[config.mk]
export PLATFORM = asap7
export DESIGN_NAME = pwm_duty_sequencer
export DESIGN_NICKNAME = d
export VERILOG_FILES = /design/src/rtl/pwm_pkg.sv /design/src/rtl/pwm_step_timer.sv /design/src/rtl/pwm_duty_sequencer.sv
export SDC_FILE = /design/constraint.sdc
export NUM_CORES = 1
export LEC_CHECK = 0
export BUFFER_PORTS_ARGS = -buffer_cell BUFx2_ASAP7_75t_R
export CAP_MARGIN = 10
export CORE_UTILIZATION = 54
export CORNER = WC
export DETAILED_ROUTE_END_ITERATION = 10
export PLACE_DENSITY = 0.86
export SLEW_MARGIN = 10
export SYNTH_ARGS = -nofsm -noshare
export SYNTH_HDL_FRONTEND = slang
export SYNTH_SLANG_ARGS = --single-unit
[constraint.sdc]
# times in ps, capacitances in fF
create_clock -name clk -period 468 [get_ports clk]
set_input_delay 23.4 -clock clk [delete_from_list [all_inputs] [get_ports clk]]
set_output_delay 23.4 -clock clk [all_outputs]
set_load 0.5 [all_outputs]
[src/rtl/pwm_pkg.sv]
// Shared PWM definitions: duty width, period, mode codes and sequencer states.
package pwm_pkg;

  localparam int unsigned DUTY_W     = 4;
  localparam int unsigned PWM_PERIOD = 16;

  localparam logic [1:0] MODE_MANUAL   = 2'b00;
  localparam logic [1:0] MODE_SAW      = 2'b01;
  localparam logic [1:0] MODE_TRIANGLE = 2'b10;
  localparam logic [1:0] MODE_FULL     = 2'b11;

  // 4'h0 is decoded by the PWM as 100% duty
  localparam logic [DUTY_W-1:0] DUTY_FULL = 4'h0;

  typedef enum logic [2:0] {
    S_IDLE,
    S_MANUAL,
    S_SAW,
    S_TRI_UP,
    S_TRI_DOWN,
    S_FULL
  } seq_state_e;

  // Run state selected by a mode code; triangle resumes in the current direction
  function automatic seq_state_e mode_state(input logic [1:0] mode, input logic dir);
    seq_state_e st;
    unique case (mode)
      MODE_MANUAL:   st = S_MANUAL;
      MODE_SAW:      st = S_SAW;
      MODE_TRIANGLE: st = dir ? S_TRI_UP : S_TRI_DOWN;
      default:       st = S_FULL;
    endcase
    return st;
  endfunction

endpackage

[src/rtl/pwm_step_timer.sv]
// Step pacing timer: counts 0..STEP_TICKS-1 while enabled, tick marks the last count.
module pwm_step_timer #(
  parameter int unsigned STEP_TICKS = 64
) (
  input  logic clk,
  input  logic rst_n,
  input  logic enable,
  output logic tick
);

  localparam int unsigned CNT_W = (STEP_TICKS > 1) ? $clog2(STEP_TICKS) : 1;
  localparam logic [CNT_W-1:0] CNT_LAST = CNT_W'(STEP_TICKS - 1);
  localparam logic [CNT_W-1:0] CNT_PRE  = CNT_W'(STEP_TICKS - 2);

  logic [CNT_W-1:0] count;

  // Counter plus registered tick; tick is high exactly while count sits at its last value
  always_ff @(posedge clk or negedge rst_n) begin
    if (!rst_n) begin
      count <= '0;
      tick  <= 1'b0;
    end else if (!enable) begin
      count <= '0;
      tick  <= 1'b0;
    end else begin
      count <= (count == CNT_LAST) ? '0 : count + CNT_W'(1);
      tick  <= (count == CNT_PRE);
    end
  end

endmodule

[src/rtl/pwm_duty_sequencer.sv]
// Duty-word sequencer feeding pulse_width_modulation: manual, sawtooth, triangle and full-on patterns.
module pwm_duty_sequencer
  import pwm_pkg::*;
#(
  parameter int unsigned STEP_TICKS = 64,
  parameter int unsigned MIN_DUTY   = 1,
  parameter int unsigned MAX_DUTY   = 15
) (
  input  logic                clk,
  input  logic                rst_n,
  input  logic                enable,
  input  logic [1:0]          mode,
  input  logic                btn_up,
  input  logic                btn_down,
  output logic [DUTY_W-1:0]   duty_cycle,
  output logic                step_strobe,
  output logic                direction
);

  // Duty steps must land on whole PWM periods; ramp bounds must be a legal nonzero range
  if (STEP_TICKS == 0 || (STEP_TICKS % PWM_PERIOD) != 0) begin : g_bad_step_ticks
    $fatal(1, "pwm_duty_sequencer: STEP_TICKS must be a nonzero multiple of %0d", PWM_PERIOD);
  end
  if (MIN_DUTY < 1 || MIN_DUTY > 14 || MAX_DUTY <= MIN_DUTY || MAX_DUTY > 15) begin : g_bad_range
    $fatal(1, "pwm_duty_sequencer: illegal MIN_DUTY/MAX_DUTY");
  end

  localparam logic [DUTY_W-1:0] MIN_L = DUTY_W'(MIN_DUTY);
  localparam logic [DUTY_W-1:0] MAX_L = DUTY_W'(MAX_DUTY);
  localparam logic [DUTY_W-1:0] ONE   = DUTY_W'(1);

  seq_state_e        state, state_n, target;
  logic [DUTY_W-1:0] level, level_n, duty_n;
  logic              dir_n, strobe_n;
  logic              up_pend, dn_pend, up_pend_n, dn_pend_n;
  logic              up_req, dn_req;
  logic              timer_en, tick;

  assign timer_en = enable && (state != S_IDLE);

  pwm_step_timer #(.STEP_TICKS(STEP_TICKS)) u_timer (
    .clk    (clk),
    .rst_n  (rst_n),
    .enable (timer_en),
    .tick   (tick)
  );

  // State, level and output registers
  always_ff @(posedge clk or negedge rst_n) begin
    if (!rst_n) begin
      state       <= S_IDLE;
      level       <= MIN_L;
      direction   <= 1'b1;
      duty_cycle  <= MIN_L;
      step_strobe <= 1'b0;
      up_pend     <= 1'b0;
      dn_pend     <= 1'b0;
    end else begin
      state       <= state_n;
      level       <= level_n;
      direction   <= dir_n;
      duty_cycle  <= duty_n;
      step_strobe <= strobe_n;
      up_pend     <= up_pend_n;
      dn_pend     <= dn_pend_n;
    end
  end

  // Next-state: mode is sampled only at tick, where the new mode's step is applied immediately
  always_comb begin
    state_n   = state;
    target    = state;
    level_n   = level;
    dir_n     = direction;
    duty_n    = duty_cycle;
    strobe_n  = 1'b0;
    up_pend_n = 1'b0;
    dn_pend_n = 1'b0;
    up_req    = up_pend | btn_up;
    dn_req    = dn_pend | btn_down;

    if (!enable) begin
      state_n = S_IDLE;
    end else if (state == S_IDLE) begin
      state_n = mode_state(mode, direction);
    end else if (!tick) begin
      if (state == S_MANUAL) begin
        up_pend_n = up_req;
        dn_pend_n = dn_req;
      end
    end else begin
      target  = mode_state(mode, direction);
      state_n = target;
      unique case (target)
        S_MANUAL: begin
          if (up_req && !dn_req && level < MAX_L) begin
            level_n = level + ONE;
          end else if (dn_req && !up_req && level > MIN_L) begin
            level_n = level - ONE;
          end
        end
        S_SAW: begin
          level_n = (level >= MAX_L) ? MIN_L : level + ONE;
          dir_n   = 1'b1;
        end
        S_TRI_UP, S_TRI_DOWN: begin
          if (target == S_TRI_UP) begin
            level_n = (level >= MAX_L) ? level - ONE : level + ONE;
          end else begin
            level_n = (level <= MIN_L) ? level + ONE : level - ONE;
          end
          // reverse on reaching an endpoint so it is held for exactly one interval
          if (level_n == MAX_L) begin
            dir_n = 1'b0;
          end else if (level_n == MIN_L) begin
            dir_n = 1'b1;
          end else begin
            dir_n = (level_n > level);
          end
          state_n = dir_n ? S_TRI_UP : S_TRI_DOWN;
        end
        default: ;
      endcase
      duty_n   = (target == S_FULL) ? DUTY_FULL : level_n;
      strobe_n = (duty_n != duty_cycle);
    end
  end

endmodule

==> out/metrics.cfg, run 1 <==
[power]
p_leak_nw=330.4
pwr_density_cell_nw_per_um2=2605
power_mw=0.07580
ir_drop_uv=767.1

[global_routing]
grt-ovfl-total=0
grt_max_degree=20
grt_pass1_wl_um=787
grt_pass1_vias=1759
track_usage=0.07980

[worst_setup_path]
worstPathRequired_ps=544
worstSetupStartpointType=flip-flop
worstSetupPathType=flip-flop to flip-flop
path_max_fanout=6
crit_arrival_ps=542
worst_setup_path_end_kind=flip-flop

[die]
pin_count=13
die_w_um=8.740
start_util=0.5655
die_y_um=8.740
die-area_um2=76.39
core_um2=43.39
rows=24

[sta]
slew_headroom=0.5812
period_minus_slack_ps=465.8
finClkSkew_ps=8.342
timing_hold_violations_final=0
post-route-period-util=0.9954
rsz0062_at_grt=yes
setup_viol=0
worstMarginPinSlew_ps=134.0
drv_slew=0
max_freq_mhz=2147

[placed_design]
hpwl_um=359.5
placed_cells=274
port_buffers=12
routabilityCongestion=0.5382

[yosys]
netlist_area_um2=24.54
async_flop_share=1.000
yosys_warnings=1
ys.flop_type=DFFASRHQNx1
syn-mean-instance-area_um2=0.1305
synth_top_cell_by_area=DFFASRHQNx1
synth_seq_cells=22
ys_top_cells_by_area=DFFASRHQNx1, NAND2x1, AND3x1, AND2x2, AO21x1
synth.distinct_cells=36
synth_top_area_frac=0.3399
yosysSeqAreaShare=0.3399
synthCells=188

[clocking]
cts_made_buffers=3
clockRootBuffer=BUFx2
insertion_delay_ps=75
cts_max_path_buffers=2
cts_max_level=1
clk_pin_slew_worst_paths_ps=64
cts_tree=done
cts_sinks=22

[finish]
area_growth_pct=18.60
layout_common_cells=BUFx2, DFFASRHQNx1, TIEHIx1
fin_nets=249
final_common_cell=BUFx2
antenna_cells=0
stdcell_count=289
drive_gt1_frac=0.3817
nFillCells=229

[detailed_routing]
wl_m2_um=176
wl_m4_um=46
num_vias=1947
ant_nets=0
wl_per_cell_um=1.657
wl_um=479
first_iter_violations=57
routed_via_density=6.737
route.m3.wl_um=245
dr.pass1.iters=3
drc=0

[flow_run]
drv_cap=0

[run_status]
status=completed

[worst_hold_path]
hp-class=input port to flip-flop

-- cell usage after synthesis, types with 4 or more instances --
master and count:
DFFASRHQNx1 22, INVx1 18, NAND2x1 17, AND3x1 15
AND2x2 11, AO21x1 11, OA21x2 9, OR3x1 7
AOI21x1 6, OR2x2 6, OA211x2 5, OR4x1 5
AND4x1 4, BUFx2 4, INVx2 4, NOR2x1 4
OAI21x1 4
-- through the flow --
| stage | worst slack (ps) | area [µm²] | TNS, ps | utilization | hold slack [ps] |
|---|---|---|---|---|---|
| finish | 2.156 | 29.10 | 0 | 0.6707 | 5.967 |
| global route | -4.965 | 29.10 | -4.965 | 0.6707 | 2.999 |
| CTS | 4.310 | 28.82 | 0 | 0.6643 | 4.223 |
| detailed placement | 9.987 | 27.80 | 0 | 0.6408 | 57.94 |
| global placement | 12.35 | 27.80 | 0 | 0.6408 | 56.85 |
| floorplan | 8.611 | 25.46 | 0 | - | -19.44 |
-- flip-flops by register name (all words and copies together) (netlist names), 3 cells and up --
| signal | cells |
|---|---|
| u_timer.count | 6 |
| duty_cycle | 4 |
| level | 4 |
| state | 3 |
-- layer usage --
layer / track usage / share of wire
M7: 0 / 0
M6: 0 / 0
M5: 0.02301 / 0.021
M4: 0.02145 / 0.096
M3: 0.1617 / 0.51
M2: 0.1825 / 0.37
-- worst paths after layout --
check	start	end	slack, ps	cells past startpoint
setup reg to reg	level[0]$_DFFE_PN1P_	step_strobe$_DFF_PN0_	2	8
hold reg to reg	duty_cycle[3]$_DFFE_PN0P_	duty_cycle[3]$_DFFE_PN0P_	103	1
min in group asynchronous	rst_n	duty_cycle[0]$_DFFE_PN1P_	21	5
hold / removal	enable	u_timer.count[0]$_DFF_PN0_	6	3
setup / recovery	level[0]$_DFFE_PN1P_	step_strobe$_DFF_PN0_	2	8
max in group asynchronous	rst_n	level[1]$_DFFE_PN0P_	371	5
-- report_power, final --
part | internal, mW | switching (mW) | leakage [nW]
clock network | 0.00596 | 0.0143 | 3.89
logic | 0.0100 | 0.0120 | 279
registers | 0.0312 | 0.00204 | 47.8
total | 0.0472 | 0.0283 | 330
-- timing repair --
action,CTS,global route
hold buffers,10,0
endpoints found under the hold margin,29,0
setup buffers,0,1
setup endpoints to repair,0,1
resized for setup,0,4
-- layout make-up --
| cell class | count | area [µm²] | area share |
|---|---|---|---|
| clock buffer | 3 | 0.2187 | 0.007515 |
| sequential | 22 | 8.340 | 0.2866 |
| tap | 48 | 1.400 | 0.04810 |
| multi-input combinational | 131 | 13.95 | 0.4795 |
| inverter | 23 | 1.137 | 0.03908 |
| clock inverter | 1 | 0.07290 | 0.002505 |
| timing repair buffer | 39 | 3.018 | 0.1037 |
| tie | 22 | 0.9623 | 0.03307 |
-- worst max-delay path: stages (launching register included) --
cell         delay, ps
DFFASRHQNx1        127
OR3x2               71
BUFx3               35
XNOR2x2             39
AO22x2              43
OA21x2              30
OA22x2              41
OR3x1               44
OA31x2              38
-- logic make-up after synthesis --
family | count (synthesis) | synth area share
DFF | 22 | 0.3399
AOI/OAI and AO/OA | 52 | 0.2549
other | 1 | 0.001783
buffers and inverters | 34 | 0.09329
xor gates and xnor gates | 6 | 0.04040
and+or+nand+nor | 73 | 0.2698
(Power assumes the default switching activity.)
==> run 2, diff against run 1 <==
- REMOVE_ABC_BUFFERS: unset -> 1
==> run 2 against run 1 <==
Critical path depth unchanged. Sequential cell count is the same. Total power decreased by 1.6%. Combinational power is 2% lower. Register-to-register slack improved by 7 ps. Setup slack better by 6.6 ps. Design area down 1.4%. Largest power group unchanged.
==> out/metrics.cfg, run 2 (synthesis results as in run 1) <==
[worst_setup_path]
r2r_end=step_strobe$_DFF_PN0_
reg2reg_from=level[0]$_DFFE_PN1P_
crit_arrival_ps=539  ; -3 ps
path_max_fanout=13  ; +7
worstPathRequired_ps=547  ; +4 ps
setup.worst_path.start=level[0]$_DFFE_PN1P_
worstSetupPathType=flip-flop to flip-flop
worst_setup_path_end_kind=flip-flop
rrSetupSlack_ps=9  ; +7 ps
worstSetupStartpointType=flip-flop
reg2regPathDepth=8  ; unchanged

[clocking]
insertion_delay_ps=73  ; -2 ps
clockRootBuffer=BUFx2
cts_made_buffers=3  ; unchanged
cts_tree=done
cts_max_path_buffers=2  ; unchanged
clk_pin_slew_worst_paths_ps=62  ; -2 ps
cts_max_level=1  ; unchanged
cts_sinks=22  ; unchanged

[placed_design]
post-place-ws_ps=12.14  ; +2.154 ps
hpwl_um=344  ; -4.3%
port_buffers=12  ; unchanged
routabilityCongestion=0.5184  ; -3.7%
placed_cell_area_um2=27.75  ; -0.21%

[detailed_routing]
routed_via_density=6.518  ; -3.3%
num_vias=1851  ; -4.9%
wl_um=453  ; -5.4%
drc=0  ; unchanged
wl_per_cell_um=1.595  ; -3.8%
dr.pass1.iters=3  ; unchanged
first_iter_violations=59  ; +3.5%
ant_nets=0  ; unchanged

[worst_hold_path]
hp-class=input port to flip-flop
holdCritStartpoint=btn_down
hold_depth=4  ; +1
min_to=dn_pend$_DFF_PN0_

[sta]
post-route-period-util=0.9813  ; -0.01405
period_minus_slack_ps=459.3  ; -6.574 ps
max_freq_mhz=2177  ; +1.4%
drv_slew=0  ; unchanged
slew_headroom=0.5835  ; +0.002309
rsz0062_at_grt=no
timing_hold_violations_final=0  ; unchanged
fin_ws_ps=8.730  ; +6.574 ps
worstMarginPinSlew_ps=133.3  ; -0.7389 ps
setup_viol=0  ; unchanged
finClkSkew_ps=8.830  ; +0.4876 ps

[die]
die-area_um2=76.39  ; unchanged
core_um2=43.39  ; unchanged
die_w_um=8.740  ; unchanged
die_y_um=8.740  ; unchanged
start_util=0.5655  ; unchanged
rows=24  ; unchanged
pin_count=13  ; unchanged

[finish]
largest_register_ffs=6  ; unchanged
final_area_um2=28.69  ; -1.4%
fin_nets=244  ; -2.0%
top_register=u_timer.count
final_common_cell=BUFx2
layout_common_cells=BUFx2, DFFASRHQNx1, TIEHIx1
antenna_cells=0  ; unchanged
nFillCells=240  ; +4.8%
top_regs=u_timer.count: 6 flops, duty_cycle: 4 flops, level: 4 flops
area_growth_pct=16.93
drive_gt1_frac=0.3644  ; -0.01734

[power]
combPwrFrac=0.292  ; -0.002
clockPowerShare=0.261  ; -0.006
pwr_density_cell_nw_per_um2=2599  ; -0.23%
ir_drop_uv=889.3  ; +16%
p_switching_mw=0.02739  ; -3.2%
p_leak_nw=322.0  ; -2.5%
p_int_mw=0.04685  ; -0.69%
power.share.switching=0.3674  ; -0.005937
seqPwrFrac=0.446  ; +0.007

[global_routing]
grt_pass1_wl_um=742  ; -5.7%
track_usage=0.07426  ; -0.005532
grt_pass1_vias=1683  ; -4.3%
grt-ovfl-total=0  ; unchanged
grt_max_degree=20  ; unchanged

[run_status]
status=completed

[flow_run]
drv_cap=0  ; unchanged

run 2: cell count changes in the layout (fill, tap and decap cells not counted), sizes merged:
cell  delta
BUF      -5
run 2: worst max-delay path, stage by stage (launching register included):
cell	delay [ps]
DFFASRHQNx1	118
BUFx6f	47
OR4x1	60
AO221x1	44
AO22x2	44
OA21x2	30
OA22x2	40
OR3x1	44
OA31x2	38
run 2: final cells by class:
type                    count  area (µm²)  area share
well taps                  48       1.400     0.04878
repair buffers             34       2.712     0.09451
inverters                  23       1.123     0.03913
multi-input cells         131       13.87      0.4832
clock buffers               3      0.2187    0.007622
clock inverters             1     0.07290    0.002541
tie cells                  22      0.9623     0.03354
flip-flops and latches     22       8.340      0.2907
run 2: power groups by stage:
stage                     combinational (mW)  clock [mW]  sequential [mW]
after floorplan                       0.0161           0           0.0339
after global placement                0.0203           0           0.0341
after detailed placement              0.0205           0           0.0342
after CTS                             0.0215      0.0200           0.0332
after global routing                  0.0227      0.0210           0.0334
final                                 0.0218      0.0195           0.0333
run 2: metrics by stage:
step	total power [mW]	util	hold WS (ps)	TNS [ps]	std cells
finish	0.07456	0.6613	3.013	0	284
global route	0.07711	0.6613	4.214	0	284
CTS	0.07466	0.6596	1.246	0	283
detailed placement	0.05468	0.6394	54.94	0	271
global placement	0.05435	0.6394	54.99	0	271
floorplan	0.05005	-	-19.44	-78.55	198
run 2: repair_timing:
action | CTS | global route
setup endpoints to repair | 0 | 1
hold buffers | 8 | 0
setup buffers | 0 | 1
endpoints found under the hold margin | 28 | 0
gates resized for setup | 0 | 0
run 2: layer usage:
metal / up-vias / global-route usage / wire, µm
M7: - / 0 / 0
M6: 0 / 0 / 0
M5: 0 / 0.02020 / 10
M4: 10 / 0.01823 / 41
M3: 97 / 0.1538 / 232
M2: 1016 / 0.1683 / 169
M1: 728 / - / -
run 2: how the worst max path moves through the flow:
stage | end | slack (ps) | depth (start not counted)
floorplan | step_strobe$_DFF_PN0_ | -42 | 7
global placement | step_strobe$_DFF_PN0_ | 18 | 8
detailed placement | step_strobe$_DFF_PN0_ | 12 | 8
CTS | step_strobe$_DFF_PN0_ | 10 | 8
global route | step_strobe$_DFF_PN0_ | 2 | 8
finish | step_strobe$_DFF_PN0_ | 9 | 8
==> run 3, diff against run 2 <==
- PLACE_DENSITY: 0.86 -> 0.77
==> run 3 against run 2 <==
Design area up 1.1%. Critical endpoint unchanged. Total power barely moved. Register-to-register slack got worse by 3 ps.
==> out/metrics.cfg, run 3 (synthesis results as in run 1) <==
[run_status]
status=completed

[finish]
largest_register_ffs=6  ; unchanged
final_common_cell=BUFx2
final_util=0.6687  ; +0.007393
fin_nets=249  ; +2.0%
area_growth_pct=18.24
stdcell_count=289  ; +1.8%
top_regs=u_timer.count: 6 flops, duty_cycle: 4 flops, level: 4 flops
final_area_um2=29.01  ; +1.1%
drive_gt1_frac=0.3817  ; +0.01734
layout_common_cells=BUFx2, DFFASRHQNx1, TIEHIx1
antenna_cells=0  ; unchanged
top_register=u_timer.count

[global_routing]
grt_pass1_wl_um=763  ; +2.8%
grt_pass1_vias=1711  ; +1.7%
grt_max_degree=20  ; unchanged
track_usage=0.07659  ; +0.002331
grt-ovfl-total=0  ; unchanged

[detailed_routing]
wl_per_cell_um=1.599  ; +0.22%
ant_nets=0  ; unchanged
first_iter_violations=22  ; -63%
wl_um=462  ; +2.0%
routed_via_density=6.522  ; about the same
drc=0  ; unchanged
num_vias=1885  ; +1.8%
dr.pass1.iters=3  ; unchanged

[worst_setup_path]
crit_path_max_incr_delay_ps=132  ; +14 ps
rrSetupSlack_ps=6  ; -3 ps
worst_setup_path_end_kind=flip-flop
crit_arrival_ps=516  ; -23 ps
worst-path-buf-inv=1  ; unchanged
cp_slowest_cell=DFFASRHQNx1
worstPathRequired_ps=522  ; -26 ps
cp_top_family=compound AO/OA/AOI/OAI gates
path_max_fanout=7  ; -6
path_cells=INVx1 -> OR3x1 -> OA211x2 -> AO21x1 -> AOI22x1 -> XNOR2x1 -> OA31x2
reg2reg_from=level[3]$_DFFE_PN0P_
worstSetupPathType=flip-flop to flip-flop
r2r_end=step_strobe$_DFF_PN0_
reg2regPathDepth=7  ; -1
worstSetupStartpointType=flip-flop

[sta]
post-route-period-util=0.9875  ; +0.006185
rsz0062_at_grt=yes
setup_viol=0  ; unchanged
timing_hold_violations_final=0  ; unchanged
finClkSkew_ps=8.807  ; -0.02287 ps
slew_headroom=0.5888  ; +0.005255
fin_ws_ps=5.835  ; -2.895 ps
max_freq_mhz=2164  ; -0.63%
worstMarginPinSlew_ps=131.6  ; -1.682 ps
period_minus_slack_ps=462.2  ; +2.895 ps
drv_slew=0  ; unchanged

[power]
seqPwrFrac=0.444  ; -0.002
p_int_mw=0.04702  ; +0.36%
ir_drop_uv=806.9  ; -9.3%
p_leak_nw=327.2  ; +1.6%
combPwrFrac=0.297  ; +0.005
clockPowerShare=0.258  ; -0.003
p_switching_mw=0.02717  ; -0.82%
power.share.switching=0.3646  ; -0.002757
pwr_density_cell_nw_per_um2=2568  ; -1.2%

[placed_design]
placed_cell_area_um2=27.82  ; +0.26%
hpwl_um=366  ; +6.4%
port_buffers=12  ; unchanged
placed_cells=273  ; +0.74%
post-place-ws_ps=6.167  ; -5.974 ps
routabilityCongestion=0.5110  ; -1.4%

[clocking]
cts_made_buffers=3  ; unchanged
clockRootBuffer=BUFx2
cts_sinks=22  ; unchanged
clk_pin_slew_worst_paths_ps=61  ; -2 ps
insertion_delay_ps=72  ; about the same
cts_max_path_buffers=2  ; unchanged
cts_tree=done
cts_max_level=1  ; unchanged

[flow_run]
drv_cap=0  ; unchanged

[die]
die_y_um=8.740  ; unchanged
start_util=0.5655  ; unchanged
pin_count=13  ; unchanged
die-area_um2=76.39  ; unchanged
core_um2=43.39  ; unchanged
rows=24  ; unchanged
die_w_um=8.740  ; unchanged

[worst_hold_path]
hp-class=input port to flip-flop
hold_depth=3  ; -1
holdCritStartpoint=enable
min_to=u_timer.count[1]$_DFF_PN0_

run 3: cell types whose count changed in the layout (fill, tap and decap cells not counted):
| cell | before | now |
|---|---|---|
| BUFx2 | 33 | 38 |
| INVx2 | 4 | 5 |
| BUFx3 | 1 | 2 |
| BUFx6f | 3 | 2 |
| INVx1 | 18 | 17 |
run 3: timing repair:
item                                   in CTS  in global routing
resized for setup                           0                  2
setup endpoints to repair                   0                  1
setup buffers                               0                  3
endpoints found under the hold margin      28                  0
hold buffers                                9                  0
run 3: area by class of cell:
| type | count | area, µm² |
|---|---|---|
| fill | 242 | 14.38 |
| clock buffer | 3 | 0.2187 |
| inverter | 23 | 1.137 |
| sequential | 22 | 8.340 |
| multi-input combinational | 131 | 13.87 |
| tap | 48 | 1.400 |
| tie | 22 | 0.9623 |
| clock inverter | 1 | 0.07290 |
| timing repair buffer | 39 | 3.018 |
run 3: stage by stage:
| stage | total power, mW | hold WS [ps] | TNS, ps |
|---|---|---|---|
| 3_3_place_gp | 0.05460 | 56.95 | 0 |
| 6_report | 0.07451 | 3.762 | 0 |
| 2_1_floorplan | 0.05005 | -19.44 | -78.55 |
| 3_5_place_dp | 0.05506 | 58.40 | 0 |
| 5_1_grt | 0.07731 | 0.7416 | -1.031 |
| 4_1_cts | 0.07491 | 2.448 | 0 |
run 3: layer usage:
layer / wire (µm) / GRT usage / vias up
M1: - / - / 737
M5: 7 / 0.01796 / 0
M2: 165 / 0.1685 / 1029
M6: 0 / 0 / 0
M4: 44 / 0.02198 / 9
M7: 0 / 0 / -
M3: 244 / 0.1629 / 110
run 3: worst max path at each step:
stage / start / to / depth (start not counted)
2_1_floorplan: level[1]$_DFFE_PN0P_ / step_strobe$_DFF_PN0_ / 7
3_3_place_gp: level[1]$_DFFE_PN0P_ / step_strobe$_DFF_PN0_ / 8
3_5_place_dp: level[1]$_DFFE_PN0P_ / step_strobe$_DFF_PN0_ / 8
4_1_cts: level[1]$_DFFE_PN0P_ / step_strobe$_DFF_PN0_ / 8
5_1_grt: level[0]$_DFFE_PN1P_ / step_strobe$_DFF_PN0_ / 8
6_report: level[3]$_DFFE_PN0P_ / step_strobe$_DFF_PN0_ / 7
run 3: worst reg2reg max path: stages, from the launching register on:
cell	delay, ps
DFFASRHQNx1	132
INVx1	40
OR3x1	50
OA211x2	54
AO21x1	40
AOI22x1	41
XNOR2x1	44
OA31x2	43
run 3: power by group through the flow:
| stage | Sequential [mW] | Combinational [mW] | Clock, mW |
|---|---|---|---|
| floorplan | 0.0339 | 0.0161 | 0 |
| global placement | 0.0340 | 0.0206 | 0 |
| detailed placement | 0.0341 | 0.0209 | 0 |
| CTS | 0.0331 | 0.0220 | 0.0198 |
| global route | 0.0333 | 0.0231 | 0.0209 |
| finish | 0.0331 | 0.0222 | 0.0193 |
